==> src/rtl/fetch_stage.sv <==
// Instruction fetch stage: owns the PC, issues instruction-cache reads and feeds the
// fetch/decode latch. Redirects that land during a miss wait in pend_pc until the hit.
module fetch_stage #(
   parameter logic [31:0] PC_INIT = 32'h0000_0000,
   parameter int          WORD_W  = 32
) (
   input  logic              CLK,
   input  logic              nRST,
   input  logic              stall,
   input  logic              redirect,
   input  logic [WORD_W-1:0] redirect_pc,
   input  logic              halt,
   input  logic              ihit,
   input  logic [WORD_W-1:0] iload,
   output logic              iREN,
   output logic [WORD_W-1:0] iaddr,
   output logic [WORD_W-1:0] fetch_instr_out,
   output logic [WORD_W-1:0] pc_out,
   output logic [WORD_W-1:0] pc4_out,
   output logic [WORD_W-1:0] next_pc_out,
   output logic              fetch_valid,
   output logic              halted,
   output logic [1:0]        fsm_state
);

   typedef enum logic [1:0] {
      RUN    = 2'd0,
      DRAIN  = 2'd1,
      HALTED = 2'd2
   } state_t;

   state_t            state, state_next;
   logic [WORD_W-1:0] pc, pc_next;
   logic [WORD_W-1:0] pend_pc, pend_pc_next;

   always_ff @(posedge CLK or negedge nRST) begin
      if (!nRST) begin
         state   <= RUN;
         pc      <= WORD_W'(PC_INIT);
         pend_pc <= '0;
      end else begin
         state   <= state_next;
         pc      <= pc_next;
         pend_pc <= pend_pc_next;
      end
   end

   // The PC only moves on an edge with ihit, so iaddr is stable while a read is pending.
   always_comb begin
      state_next   = state;
      pc_next      = pc;
      pend_pc_next = pend_pc;
      if (state == HALTED) begin
         state_next = HALTED;
      end else if (halt) begin
         state_next = HALTED;
      end else begin
         case (state)
            RUN: begin
               if (redirect) begin
                  if (ihit) begin
                     pc_next = redirect_pc;
                  end else begin
                     pend_pc_next = redirect_pc;
                     state_next   = DRAIN;
                  end
               end else if (!stall && ihit) begin
                  pc_next = pc + WORD_W'(4);
               end
            end
            DRAIN: begin
               // Newest redirect wins; the outstanding word is dropped when it arrives.
               if (redirect) begin
                  pend_pc_next = redirect_pc;
                  if (ihit) begin
                     pc_next    = redirect_pc;
                     state_next = RUN;
                  end
               end else if (ihit) begin
                  pc_next    = pend_pc;
                  state_next = RUN;
               end
            end
            default: state_next = HALTED;
         endcase
      end
   end

   always_comb begin
      iaddr           = pc;
      pc_out          = pc;
      pc4_out         = pc + WORD_W'(4);
      next_pc_out     = redirect ? redirect_pc : pc4_out;
      fetch_instr_out = iload;
      iREN            = (state != HALTED);
      halted          = (state == HALTED);
      fetch_valid     = ihit && (state == RUN) && !redirect && !halt;
      fsm_state       = state;
   end

endmodule
==> config.mk <==
export PLATFORM = ihp-sg13g2
export DESIGN_NAME = fetch_stage
export DESIGN_NICKNAME = d
export VERILOG_FILES = /design/src/rtl/fetch_stage.sv
export SDC_FILE = /design/constraint.sdc
export NUM_CORES = 1
export LEC_CHECK = 0
export ABC_AREA = 1
export BUFFER_PORTS_ARGS = -buffer_cell sg13g2_buf_2
export CAP_MARGIN = 30
export CORE_MARGIN = 24
export CORE_UTILIZATION = 45
export CTS_BUF_LIST = sg13g2_buf_4
export DETAILED_ROUTE_END_ITERATION = 8
export PLACE_DENSITY = 0.8
export SLEW_MARGIN = 5
export SYNTH_ARGS = -nofsm -noshare
export SYNTH_HDL_FRONTEND = slang
export SYNTH_SLANG_ARGS = --single-unit
==> constraint.sdc <==
create_clock -name CLK -period 2.5 [get_ports CLK]
set_input_delay 0.25 -clock CLK [delete_from_list [all_inputs] [get_ports CLK]]
set_output_delay 0.25 -clock CLK [all_outputs]
set_load 0.005 [all_outputs]
; ---- Yosys cells after proc, flatten, opt, wreduce, memory -nomap -nowiden
; Cells that the tools add are included.
; Widths: inputs -> output; s select.
[totals]
reg_bits = 66
latchBits = 0
mem_bits_rw = 0
rom_bits = 0
input_bits = 70
elab_cells = 46
mem_count = 0
[classes]
add_sub_neg = 1
mul = 0
div = 0
order_cmp = 0
eq_ne = 11
n_shift = 0
muxes = 17
bitwise_logic = 2
reduce_logical = 12
[ops]
columns = operator, count
row1 = $mux 32, 9
row2 = $pmux 32 s2, 2
row3 = $add 32x3->32 const B, 1
row4 = $ne 4x4->1 const B, 3
row5 = $mux 2, 5
row6 = $ne 2x2->1 const B, 4
row7 = $ne 3x3->1 const B, 2
row8 = $reduce_and 6->1, 1
row9 = $reduce_and 5->1, 1
row10 = $logic_and 1x1->1, 4
row11 = $pmux 2 s2, 1
row12 = $logic_not 1->1, 3
row13 = $reduce_and 3->1, 1
row14 = $eq 2x1->1 const B, 1
row15 = $eq 2x2->1 const B, 1
row16 = $logic_not 2->1, 1
row17 = $not 1->1, 2
row18 = $reduce_bool 2->1, 1

; ---- Depth between registers and ports, before layout
; Gate-level depths: netlist of run 1.
[logic_depth]
ltp_word = 5
depth_mapped = 15
mapped_depth_nobuf = 15

; ---- Worst setup path after synthesis of run 1
; OpenSTA, ideal clock, no wires.
[synth_path]
path_kind = reg2out
from = register pc[2], in the netlist iaddr[2]
to = output next_pc_out[29]
arrival_ns = 2.260
t_required_ns = 2.250
setup_slack_ns = -0.010
path_stages_with_launch = 16
cell_sequence = dfrbpq_1 nand2_2 nor3_2 nand4_1 nor3_2 nand4_1 nor3_2 nand4_1 nor3_2 nand4_1 nor3_2 nand2_1 nand2_2 and2_1 nand2_2 o21ai_1
[synth_via]
elab_chain_len = 2
[synth_rtl]
columns = item, line
row1 = from (decl), 33  ; logic [WORD_W-1:0] pc, pc_next;
row2 = from (signal assigned), 39  ; pc <= WORD_W'(PC_INIT);
row3 = from (signal assigned), 43  ; pc <= pc_next;
row4 = $add 32x3->32, 92  ; pc4_out = pc + WORD_W'(4);
row5 = via pc4_out[29], 19  ; output logic [WORD_W-1:0] pc4_out,
row6 = $mux 32, 93  ; next_pc_out = redirect ? redirect_pc : pc4_out;
row7 = to (decl), 20  ; output logic [WORD_W-1:0] next_pc_out,
; The timed path passes the listed nets, and every way through them passes these cells.

; ---- Worst setup path after layout of run 1
[layout_path]
from = register pc[5], in the netlist iaddr[5]
to = output next_pc_out[29]
[layout_via]
elab_chain_len = 2
[layout_rtl]
columns = item, line
row1 = $add 32x3->32, 92
row2 = $mux 32, 93
; Every way passes these cells.

==> metrics.csv, run 1 <==
metric,value,unit
status,"complete, but fails checks",
failing checks,"fanout limit, setup timing",
relative slew slack,83.9,%
area of the core,17100,µm²
share of layout cells above drive strength 1,26.8,%
mean post-synth cell area,12.7,µm²
Sum Neg Setup Slack,-2910,ps
Detail Route Antenna Nets,0,
via count,4997,
hold_buf cts,0,
Tapcell Cnt,0,
Peak Freq,0.354,GHz
Mapped Area,7990,µm²
RSZ-0062 raised after global routing,yes,
row cnt,34,
max-fanout violation count,1,
Diodes inserted,0,
cells after synthesis,629,
pre-CTS setup slack,-72.0,ps
initial antenna violation count,0,
CTS Root Cell,buf_4,
clock power share,20.2,%
worst-skew pair later-pin latency,300,ps
GR Util All Layers,8.86,%
port buffer count,170,
total global routing overflow,0,
Clock transition at path regs,50,ps
"critical path, cell by cell",inv_4 -> nor3_2 -> nand4_1 -> buf_2 -> nor3_2 -> nand4_1 -> nor3_2 -> nand4_1 -> nor3_2 -> nand4_1 -> nor3_2 -> buf_1 -> nand2_2 -> buf_1 -> and2_2 -> nand2_2 -> o21ai_1 -> buf_2,
total power,2680,µW
TritonCTS Buffers,17,
Syn Nets,699,
Starting Density,46.8,%
CP required,2250,ps
part of the cycle the worst path needs,113,%
Max IR drop VDD,4.26,mV
Setup-failing EPs final,16,
Top delay family on crit path,simple AND/OR/NAND/NOR gates,
"commonest non-fill, non-tap cell in the layout",buf_2,
Worst R2R Path Depth,17,
first-pass GRT wire length,33400,µm
crit path from,iaddr[5],
Initial DRT Pass Iterations,5,
internal power,2040,µW
drt drc,0,
max-cap violations,0,
reg-to-reg startpoint,iaddr[5],
routed len/inst,27.1,µm
vias in the first global route,4838,
Max Slew Vio Count,0,
leakage power,0.510,µW
sw power,636,µW
Fill cells,924,
HP Class,primary input to flop,
die height,181,µm
CP arrival,2570,ps
PwrDens,269,nW/µm²
part of the power in registers,59.4,%
Period minus WS final,2820,ps
routability cong.,0.567,
Critical-path top delay cell,nand4_1,
CP Capture Type,output pin,
clock sinks,66,
Final HPWL DP,18000,µm
CP endpoint,next_pc_out[29],
switching share of power,23.8,%
hold_sp,ihit,
CP max FO,3,
Synth Register Bits,66,
most frequent cells in the layout,"buf_2, nand2_1, buf_1, inv_1, o21ai_1",
"Seq/Total Area, Yosys",40.5,%
reg2reg setup slack,140,ps
largest net degree at the start of global routing,17,
Worst Skew,8.47,ps
Fin. Hold Viols,0,
area grow syn2layout,24.4,%
Layout Nets,887,
combinational power share,20.4,%
Multi-input gate area,3590,µm²
WP depth,18,
slowest cell delay on critical path,220,ps
iteration-0 DRC count of the detailed router,296,
Crit Path Class,flop to output pin,
startpoint type of the worst setup path,flop,
H-tree depth,4,
Cell variety after synth,24,
WL final,22500,µm
Clock Tree Buf Depth,2,
worst-margin pin slew,403,ps
worst path bufs/invs,5,
Die X,181,µm
full die area,32900,µm²
Crit Reg-Reg Endpoint,iaddr[26],
worst setup margin,-324,ps
DR vias/cell,6.03,
CTS tree,built,
Ports,235,
Synth Warn #,1,
cell mode on critical path,nor3_2,
register area,3240,µm²
Yosys cell counts, drive strengths merged:
library cell / n / area share [%]
a21oi: 41 / 4.7
a221oi: 28 / 5.1
a22oi: 27 / 3.7
and2: 7 / 0.84
buf: 106 / 9.7
dfrbpq: 66 / 40
inv: 77 / 5.3
nand2: 112 / 10
nand2b: 2 / 0.23
nand3: 32 / 3.6
nand4: 6 / 0.82
nor2: 29 / 2.7
nor3: 6 / 1.1
nor4: 1 / 0.14
o21ai: 72 / 8.2
xnor2: 16 / 2.9
xor2: 1 / 0.18
final cells by class:
cell class,instances,area share [%]
Timing Repair Buffer,275,23.8
Inverter,77,4.32
Multi-Input combinational cell,380,36.1
Sequential cell,66,32.6
Clock inverter,14,0.766
Clock buffer,17,2.48
power by group through the flow:
stage	logic (µW)	clock network [µW]	registers (µW)
2_1_floorplan	262	0	1590
3_3_place_gp	513	0	1600
3_5_place_dp	525	0	1600
4_1_cts	537	548	1590
5_1_grt	607	598	1600
6_report	546	541	1590
worst min path at each step:
| stage | end | cells past startpoint | slack [ps] |
|---|---|---|---|
| after global routing | fsm_state[0] | 2 | 70 |
| final | fsm_state[0] | 2 | 100 |
| after detailed placement | pend_pc[31] | 2 | 280 |
| after CTS | fsm_state[0] | 2 | 80 |
| after floorplan | pend_pc[2] | 2 | 270 |
| after global placement | pend_pc[0] | 2 | 280 |
registers in the layout, indices dropped and copies added (netlist names):
signal	count
iaddr	32
pend_pc	32
fsm_state	2
timing repair:
item                       in CTS  in global routing
setup buffers                  12                 17
setup endpoints to repair      19                 30
resized for setup               8                 15
pin swaps                      11                 13
gates cloned                    0                  0
per-stage QoR:
| stage | util (%) | instances | instance area [µm²] | hold WS [ps] |
|---|---|---|---|---|
| 2_1_floorplan | - | 629 | 7990 | 268 |
| 3_3_place_gp | 54.5 | 769 | 9310 | 279 |
| 3_5_place_dp | 54.5 | 769 | 9310 | 282 |
| 4_1_cts | 57.1 | 812 | 9760 | 82.9 |
| 5_1_grt | 58.2 | 829 | 9940 | 67.9 |
| 6_report | 58.2 | 829 | 9940 | 97.8 |
metal layers:
metal	global-route usage, %	routed length, µm
Metal4	0.755	1410
Metal5	0	25
Metal2	21.9	11100
Metal3	13.8	9960
kinds of logic after synthesis:
| logic type | synth area share [%] |
|---|---|
| DFF | 40.5 |
| AOI/OAI and AO/OA | 21.6 |
| xor gates and xnor gates | 3.09 |
| buffers and inverters | 15.0 |
| and+or+nand+nor | 19.9 |
(Power assumes the default switching activity.)
==> run 2: changes to the inputs <==
SETUP_SLACK_MARGIN = 0.2   (was unset)
==> run 2 against run 1 <==
  * The run still ends with fanout limit, setup timing unresolved
  * Utilization increased by 2.4 points
  * Die area is the same
  * Register-to-register slack lost 190 ps
  * Non-clock buffer count rose by 44
  * Clock power about the same
==> metrics.csv, run 2 (same netlist as run 1, synthesis figures left out) <==
metric,value,unit,change
row cnt,34,,unchanged
initial antenna violation count,0,,unchanged
Period minus WS final,2710,ps,-114 ps
leakage power,0.482,µW,-5.5%
failing checks,"fanout limit, setup timing",,
Clock transition at path regs,50,ps,about the same
"commonest non-fill, non-tap cell in the layout",buf_2,,
WL final,23600,µm,+5.1%
utilization after layout,60.6,%,+2.4 points
share of layout cells above drive strength 1,28.0,%,+1.3 points
first-pass GRT wire length,34500,µm,+3.2%
worst-skew pair later-pin latency,280,ps,-20 ps
Detail Route Antenna Nets,0,,unchanged
worst setup margin,-210,ps,+114 ps
area of the core,17100,µm²,unchanged
Diodes inserted,0,,unchanged
Fill cells,934,,+1.1%
HP Class,primary input to flop,,
Ports,235,,unchanged
area grow syn2layout,29.5,%,
CP max FO,4,,+1
TritonCTS Buffers,17,,unchanged
part of the cycle the worst path needs,108,%,-4.5 points
routed len/inst,27.0,µm,-0.28%
Max IR drop VDD,4.55,mV,+6.9%
max-cap violations,0,,unchanged
DR vias/cell,5.99,,-0.65%
Peak Freq,0.369,GHz,+4.2%
Worst Skew,4.57,ps,-3.90 ps
CTS Root Cell,buf_4,,
routability cong.,0.566,,-0.16%
Die X,181,µm,unchanged
GR Util All Layers,9.16,%,+0.30 points
full die area,32900,µm²,unchanged
fin area,10300,µm²,+4.1%
Fin. Hold Viols,0,,unchanged
total global routing overflow,0,,unchanged
die height,181,µm,unchanged
Max Slew Vio Count,0,,unchanged
max-fanout violation count,1,,unchanged
via count,5234,,+4.7%
Metal4 Wirelength,1460,µm,+4.1%
most frequent cells in the layout,"buf_2, buf_1, nand2_1, inv_1, o21ai_1",,
worst-margin pin slew,357,ps,-46.3 ps
clock sinks,66,,unchanged
Hold Path Depth,2,,unchanged
startpoint type of the worst setup path,flop,,
Setup-failing EPs final,23,,+7
port buffer count,170,,unchanged
Clock Tree Buf Depth,2,,unchanged
status,"complete, but fails checks",,
iteration-0 DRC count of the detailed router,483,,+63%
Crit Path Class,flop to output pin,,
Metal3 Wirelength,10500,µm,+5.1%
CTS tree,built,,
Sum Neg Setup Slack,-2730,ps,+172 ps
H-tree depth,4,,unchanged
Initial DRT Pass Iterations,5,,unchanged
relative slew slack,85.8,%,+1.8 points
Min Hold Slack,159,ps,+61.2 ps
Layout Nets,931,,+5.0%
largest net degree at the start of global routing,17,,unchanged
Worst R2R Path Depth,21,,+4
Placement Cell Area,9290,µm²,-0.19%
Tapcell Cnt,0,,unchanged
Starting Density,46.8,%,unchanged
CP required,2250,ps,about the same
RSZ-0062 raised after global routing,yes,,
vias in the first global route,4898,,+1.2%
pre-CTS setup slack,-141,ps,-69.5 ps
CP Capture Type,output pin,,
Final HPWL DP,18300,µm,+1.5%
CP arrival,2460,ps,-110 ps
drt drc,0,,unchanged
PwrDens,262,nW/µm²,-2.6%
wire length on Metal2,11700,µm,+5.5%
==> run 2: cell types whose count changed in the layout (fill, tap and decap cells not counted), sizes merged <==
cell  previous run  this run
buf            292       336
inv             91        92
==> run 2: cell type report <==
type | instances | area [µm²] | share of cell area, %
inverter | 77 | 435 | 4.21
multi-input combinational | 380 | 3630 | 35.1
clock inverter | 15 | 81.6 | 0.789
sequential | 66 | 3240 | 31.3
timing repair buffer | 319 | 2710 | 26.2
clock buffer | 17 | 247 | 2.38
==> run 2: critical path: stages (launching register included) <==
cell	delay, ps
dfrbpq_2	200
inv_4	30
nor3_2	120
nand4_1	120
buf_2	120
nor3_2	90
buf_1	90
buf_1	60
buf_1	60
buf_1	60
buf_1	60
buf_1	60
buf_1	60
buf_1	60
buf_1	60
buf_1	70
buf_1	60
buf_1	60
buf_1	60
buf_1	70
buf_2	90
inv_4	30
nor2_2	70
xnor2_1	130
nand2_1	90
o21ai_1	60
buf_2	100
==> run 2: where the power goes <==
group / switching [µW] / internal (µW) / total (µW)
clock network: 273 / 265 / 539
logic: 313 / 272 / 585
registers: 64.7 / 1520 / 1590
total: 650 / 2060 / 2710
==> run 2: layer usage <==
metal	track usage, %	vias up	share of wire (%)
Metal1	-	2569	-
Metal2	22.9	2406	50
Metal5	0	-	0.0085
Metal3	14.3	257	44
Metal4	0.418	2	6.2
==> run 2: final timing paths <==
path	startpoint	slack, ps	endpoint
min	ihit	160	fsm_state[0]
min reg2reg	pend_pc[15]	290	pend_pc[15]
min in group asynchronous	nRST	220	pend_pc[4]
max reg2reg	iaddr[4]	-50	iaddr[25]
max in group asynchronous	nRST	1710	pend_pc[21]
max	iaddr[4]	-210	next_pc_out[12]
==> run 2: repair_timing <==
action                                 in CTS  in global routing
setup endpoints to repair                  37                 50
resized for setup                          21                 23
hold buffers                                0                  0
endpoints found under the hold margin       0                  0
pin swaps                                  14                 19
setup buffers                              41                 36
==> run 2: stage by stage <==
step           std cells  power (µW)
2_1_floorplan        629        1850
3_3_place_gp         765        2110
3_5_place_dp         765        2130
4_1_cts              838        2690
5_1_grt              874        2840
6_report             874        2710
==> run 3: changes to the inputs <==
ABC_AREA = unset   (was 1)
CORE_UTILIZATION = 46   (was 45)
PLACE_DENSITY = 0.79   (was 0.8)
==> run 3 against run 2 <==
  * Utilization shrank 6.3 points
  * Clock skew grew 3.3 ps
  * Sequential cell count is the same
  * The flow finishes with violations (fanout limit)
  * Largest power group unchanged
  * Synthesized area grew 12%
  * Sequential power shrank 3%
  * Highest routed layer unchanged
  * Cell count shrank 17%
  * Register-to-register slack gained 840 ps
  * Final area shrank 0.74%
  * Synthesized cell count shrank 8.1%
  * Routed wire length is essentially flat
==> metrics.csv, run 3 <==
metric,value,unit,change
status,"complete, but fails checks",,
failing checks,fanout limit,,
Worst R2R Path Depth,7,,-67%
part of the cycle the worst path needs,84.7,%,-24 points
Clock transition at path regs,40,ps,about the same
iteration-0 DRC count of the detailed router,332,,-31%
Tapcell Cnt,0,,unchanged
area grow syn2layout,14.8,%,
PwrDens,240,nW/µm²,-8.6%
Max Slew Vio Count,0,,unchanged
first-pass GRT wire length,35500,µm,+3.0%
full die area,35100,µm²,+6.9%
Synth Warn #,1,,unchanged
mean post-synth cell area,15.5,µm²,+22%
drt drc,0,,unchanged
"Primary FF master, synth",dfrbpq_1,,
Setup-failing EPs final,0,,-100%
Hold Path Depth,2,,unchanged
WL final,23600,µm,about the same
Detail Route Antenna Nets,0,,unchanged
DR vias/cell,6.57,,+9.8%
relative slew slack,78.1,%,-7.6 points
Synth area leader,dfrbpq_1,,
reg2reg setup slack,790,ps,+840 ps
CP Capture Type,output pin,,
hold_buf cts,0,,unchanged
port buffer count,170,,unchanged
Cell variety after synth,30,,+25%
leakage power,0.599,µW,+24%
total global routing overflow,0,,unchanged
post-synthesis xor/xnor area fraction,4.71,%,+1.6 points
complex-gate fraction of the synthesized area,14.4,%,-7.1 points
startpoint type of the worst setup path,flop,,
Ports,235,,unchanged
worst setup margin,383,ps,+593 ps
main area contributors after synthesis,"dfrbpq_1, mux2_1, buf_1",,
Crit Reg-Reg Endpoint,iaddr[14],,
Crit Path Class,flop to output pin,,
clock sinks,66,,unchanged
Syn Nets,648,,-7.3%
reg-to-reg startpoint,fsm_state[0],,
Fill cells,1069,,+14%
pre-CTS setup slack,593,ps,+734 ps
"critical path, cell by cell",and4_2 -> and4_2 -> buf_1 -> buf_2 -> nand3_1 -> xnor2_1 -> mux2_1 -> buf_2,,
area of the core,18900,µm²,+11%
CTS tree,built,,
Diodes inserted,0,,unchanged
Post-synth top cells,"buf_1, mux2_1, dfrbpq_1, o21ai_1, nand2_1",,
share of layout cells above drive strength 1,27.3,%,-0.70 points
Peak Freq,0.472,GHz,+28%
"Seq/Total Area, Yosys",36.1,%,-4.3 points
Top delay family on crit path,simple AND/OR/NAND/NOR gates,,
main combinational cell family by area after synthesis,multiplexers,,
cells after synthesis,578,,-8.1%
Clock Tree Buf Depth,2,,unchanged
HP Class,primary input to flop,,
Period minus WS final,2120,ps,-593 ps
Starting Density,47.2,%,+0.46 points
CP max FO,8,,+4
"count leader, synth",buf_1,,
max-cap violations,0,,unchanged
TritonCTS Buffers,17,,unchanged
combinational power share,15.4,%,-6.2 points
Critical-path top delay cell,and4_2,,
via count,4786,,-8.6%
internal power,1940,µW,-5.8%
Die X,187,µm,+3.4%
row cnt,36,,+5.9%
worst-margin pin slew,549,ps,+192 ps
CP required,2250,ps,about the same
post-synthesis simple-gate area fraction,15.4,%,-4.5 points
CP arrival,1870,ps,-590 ps
vias in the first global route,4865,,-0.67%
Max IR drop VDD,6.80,mV,+49%
worst path bufs/invs,3,,-16
Mapped Area,8950,µm²,+12%
H-tree depth,4,,unchanged
clock power share,22.2,%,+2.3 points
Layout Nets,786,,-16%
worst-skew pair later-pin latency,290,ps,about the same
CTS Root Cell,buf_4,,
mux contribution to synthesized area,16.0,%,+16 points
Final HPWL DP,19200,µm,+4.7%
RSZ-0062 raised after global routing,no,,
Fin. Hold Viols,0,,unchanged
Hold Path End,pend_pc[26],,
utilization after layout,54.2,%,-6.3 points
routability cong.,0.565,,-0.28%
Synth Register Bits,66,,unchanged
sw power,518,µW,-20%
part of the power in registers,62.4,%,+3.8 points
slowest cell delay on critical path,280,ps,+80 ps
initial antenna violation count,0,,unchanged
max-fanout violation count,1,,unchanged
Worst Skew,7.82,ps,+3.25 ps
switching share of power,21.1,%,-2.9 points
GR Util All Layers,8.75,%,-0.41 points
Yosys top cell area share,36.1,%,-4.3 points
hold_sp,redirect_pc[26],,
routed len/inst,32.5,µm,+20%
most frequent cells in the layout,"buf_2, mux2_1, buf_1, dfrbpq_1, o21ai_1",,
largest net degree at the start of global routing,17,,unchanged
"commonest non-fill, non-tap cell in the layout",buf_2,,
Min Hold Slack,171,ps,+11.5 ps
die height,187,µm,+3.4%
Sum Neg Setup Slack,0,ps,+2730 ps
Initial DRT Pass Iterations,5,,unchanged
[run 3: cell types whose count changed after synthesis, sizes merged, moves of 11 or more]
cell	before	now
a21o	0	24
nand4	6	25
a221oi	28	12
nor2	29	10
mux2	0	79
nor3	6	17
a21oi	41	23
inv	77	15
buf	106	124
nand3	32	12
nand2	112	40
o21ai	72	45
[run 3: routing by layer]
| layer | share of wire, % | vias to the layer above | routed length (µm) | global-route usage [%] |
|---|---|---|---|---|
| Metal4 | 3.8 | 5 | 907 | 0.298 |
| Metal1 | - | 2331 | - | - |
| Metal5 | 0.16 | - | 37 | 0 |
| Metal2 | 51 | 2281 | 12100 | 21.8 |
| Metal3 | 45 | 169 | 10500 | 13.8 |
[run 3: kinds of logic after synthesis]
logic type             after synthesis
AND/OR/NAND/NOR                    143
buffers and inverters              139
AO/OA/AOI/OAI                      122
multiplexers                        79
flip-flops                          66
XOR/XNOR                            29
[run 3: worst register-to-register path: cells and delay by family (launching register included)]
| family | cells | stage delay (ps) |
|---|---|---|
| DFF | 1 | 230 |
| buffers and inverters | 2 | 460 |
| AOI/OAI and AO/OA | 3 | 310 |
| and+or+nand+nor | 2 | 600 |
[run 3: power groups by stage]
stage                     combinational [µW]  clock, µW  sequential [µW]
after floorplan                          225          0             1540
after global placement                   374          0             1550
after detailed placement                 380          0             1550
after CTS                                383        553             1530
after global routing                     416        594             1540
final                                    380        547             1540
[run 3: repair_timing]
action	CTS	global route
resized for setup	0	4
setup endpoints to repair	0	6
setup buffers	0	4
[run 3: area by class of cell]
| type | instances | area [µm²] | share of cell area [%] |
|---|---|---|---|
| clock buffers | 17 | 247 | 2.40 |
| multi-input cells | 373 | 4530 | 44.1 |
| inverters | 15 | 81.6 | 0.795 |
| repair buffers | 243 | 2100 | 20.5 |
| clock inverters | 14 | 76.2 | 0.742 |
| flip-flops and latches | 66 | 3230 | 31.5 |
[run 3: stage by stage]
stage               std cells  cell area (µm²)  power [µW]
global placement          693             9890        1920
global route              728            10300        2550
detailed placement        693             9890        1930
CTS                       724            10200        2470
finish                    728            10300        2460
floorplan                 578             8950        1760
[run 3: how the worst max path moves through the flow]
stage / from / end / slack, ps / cells after the start
6_report: iaddr[4] / next_pc_out[20] / 380 / 8
5_1_grt: iaddr[4] / next_pc_out[20] / 240 / 8
4_1_cts: iaddr[4] / next_pc_out[20] / 270 / 8
3_5_place_dp: iaddr[4] / next_pc_out[20] / 590 / 8
3_3_place_gp: iaddr[4] / next_pc_out[20] / 670 / 8
2_1_floorplan: iaddr[2] / next_pc_out[31] / 1010 / 9
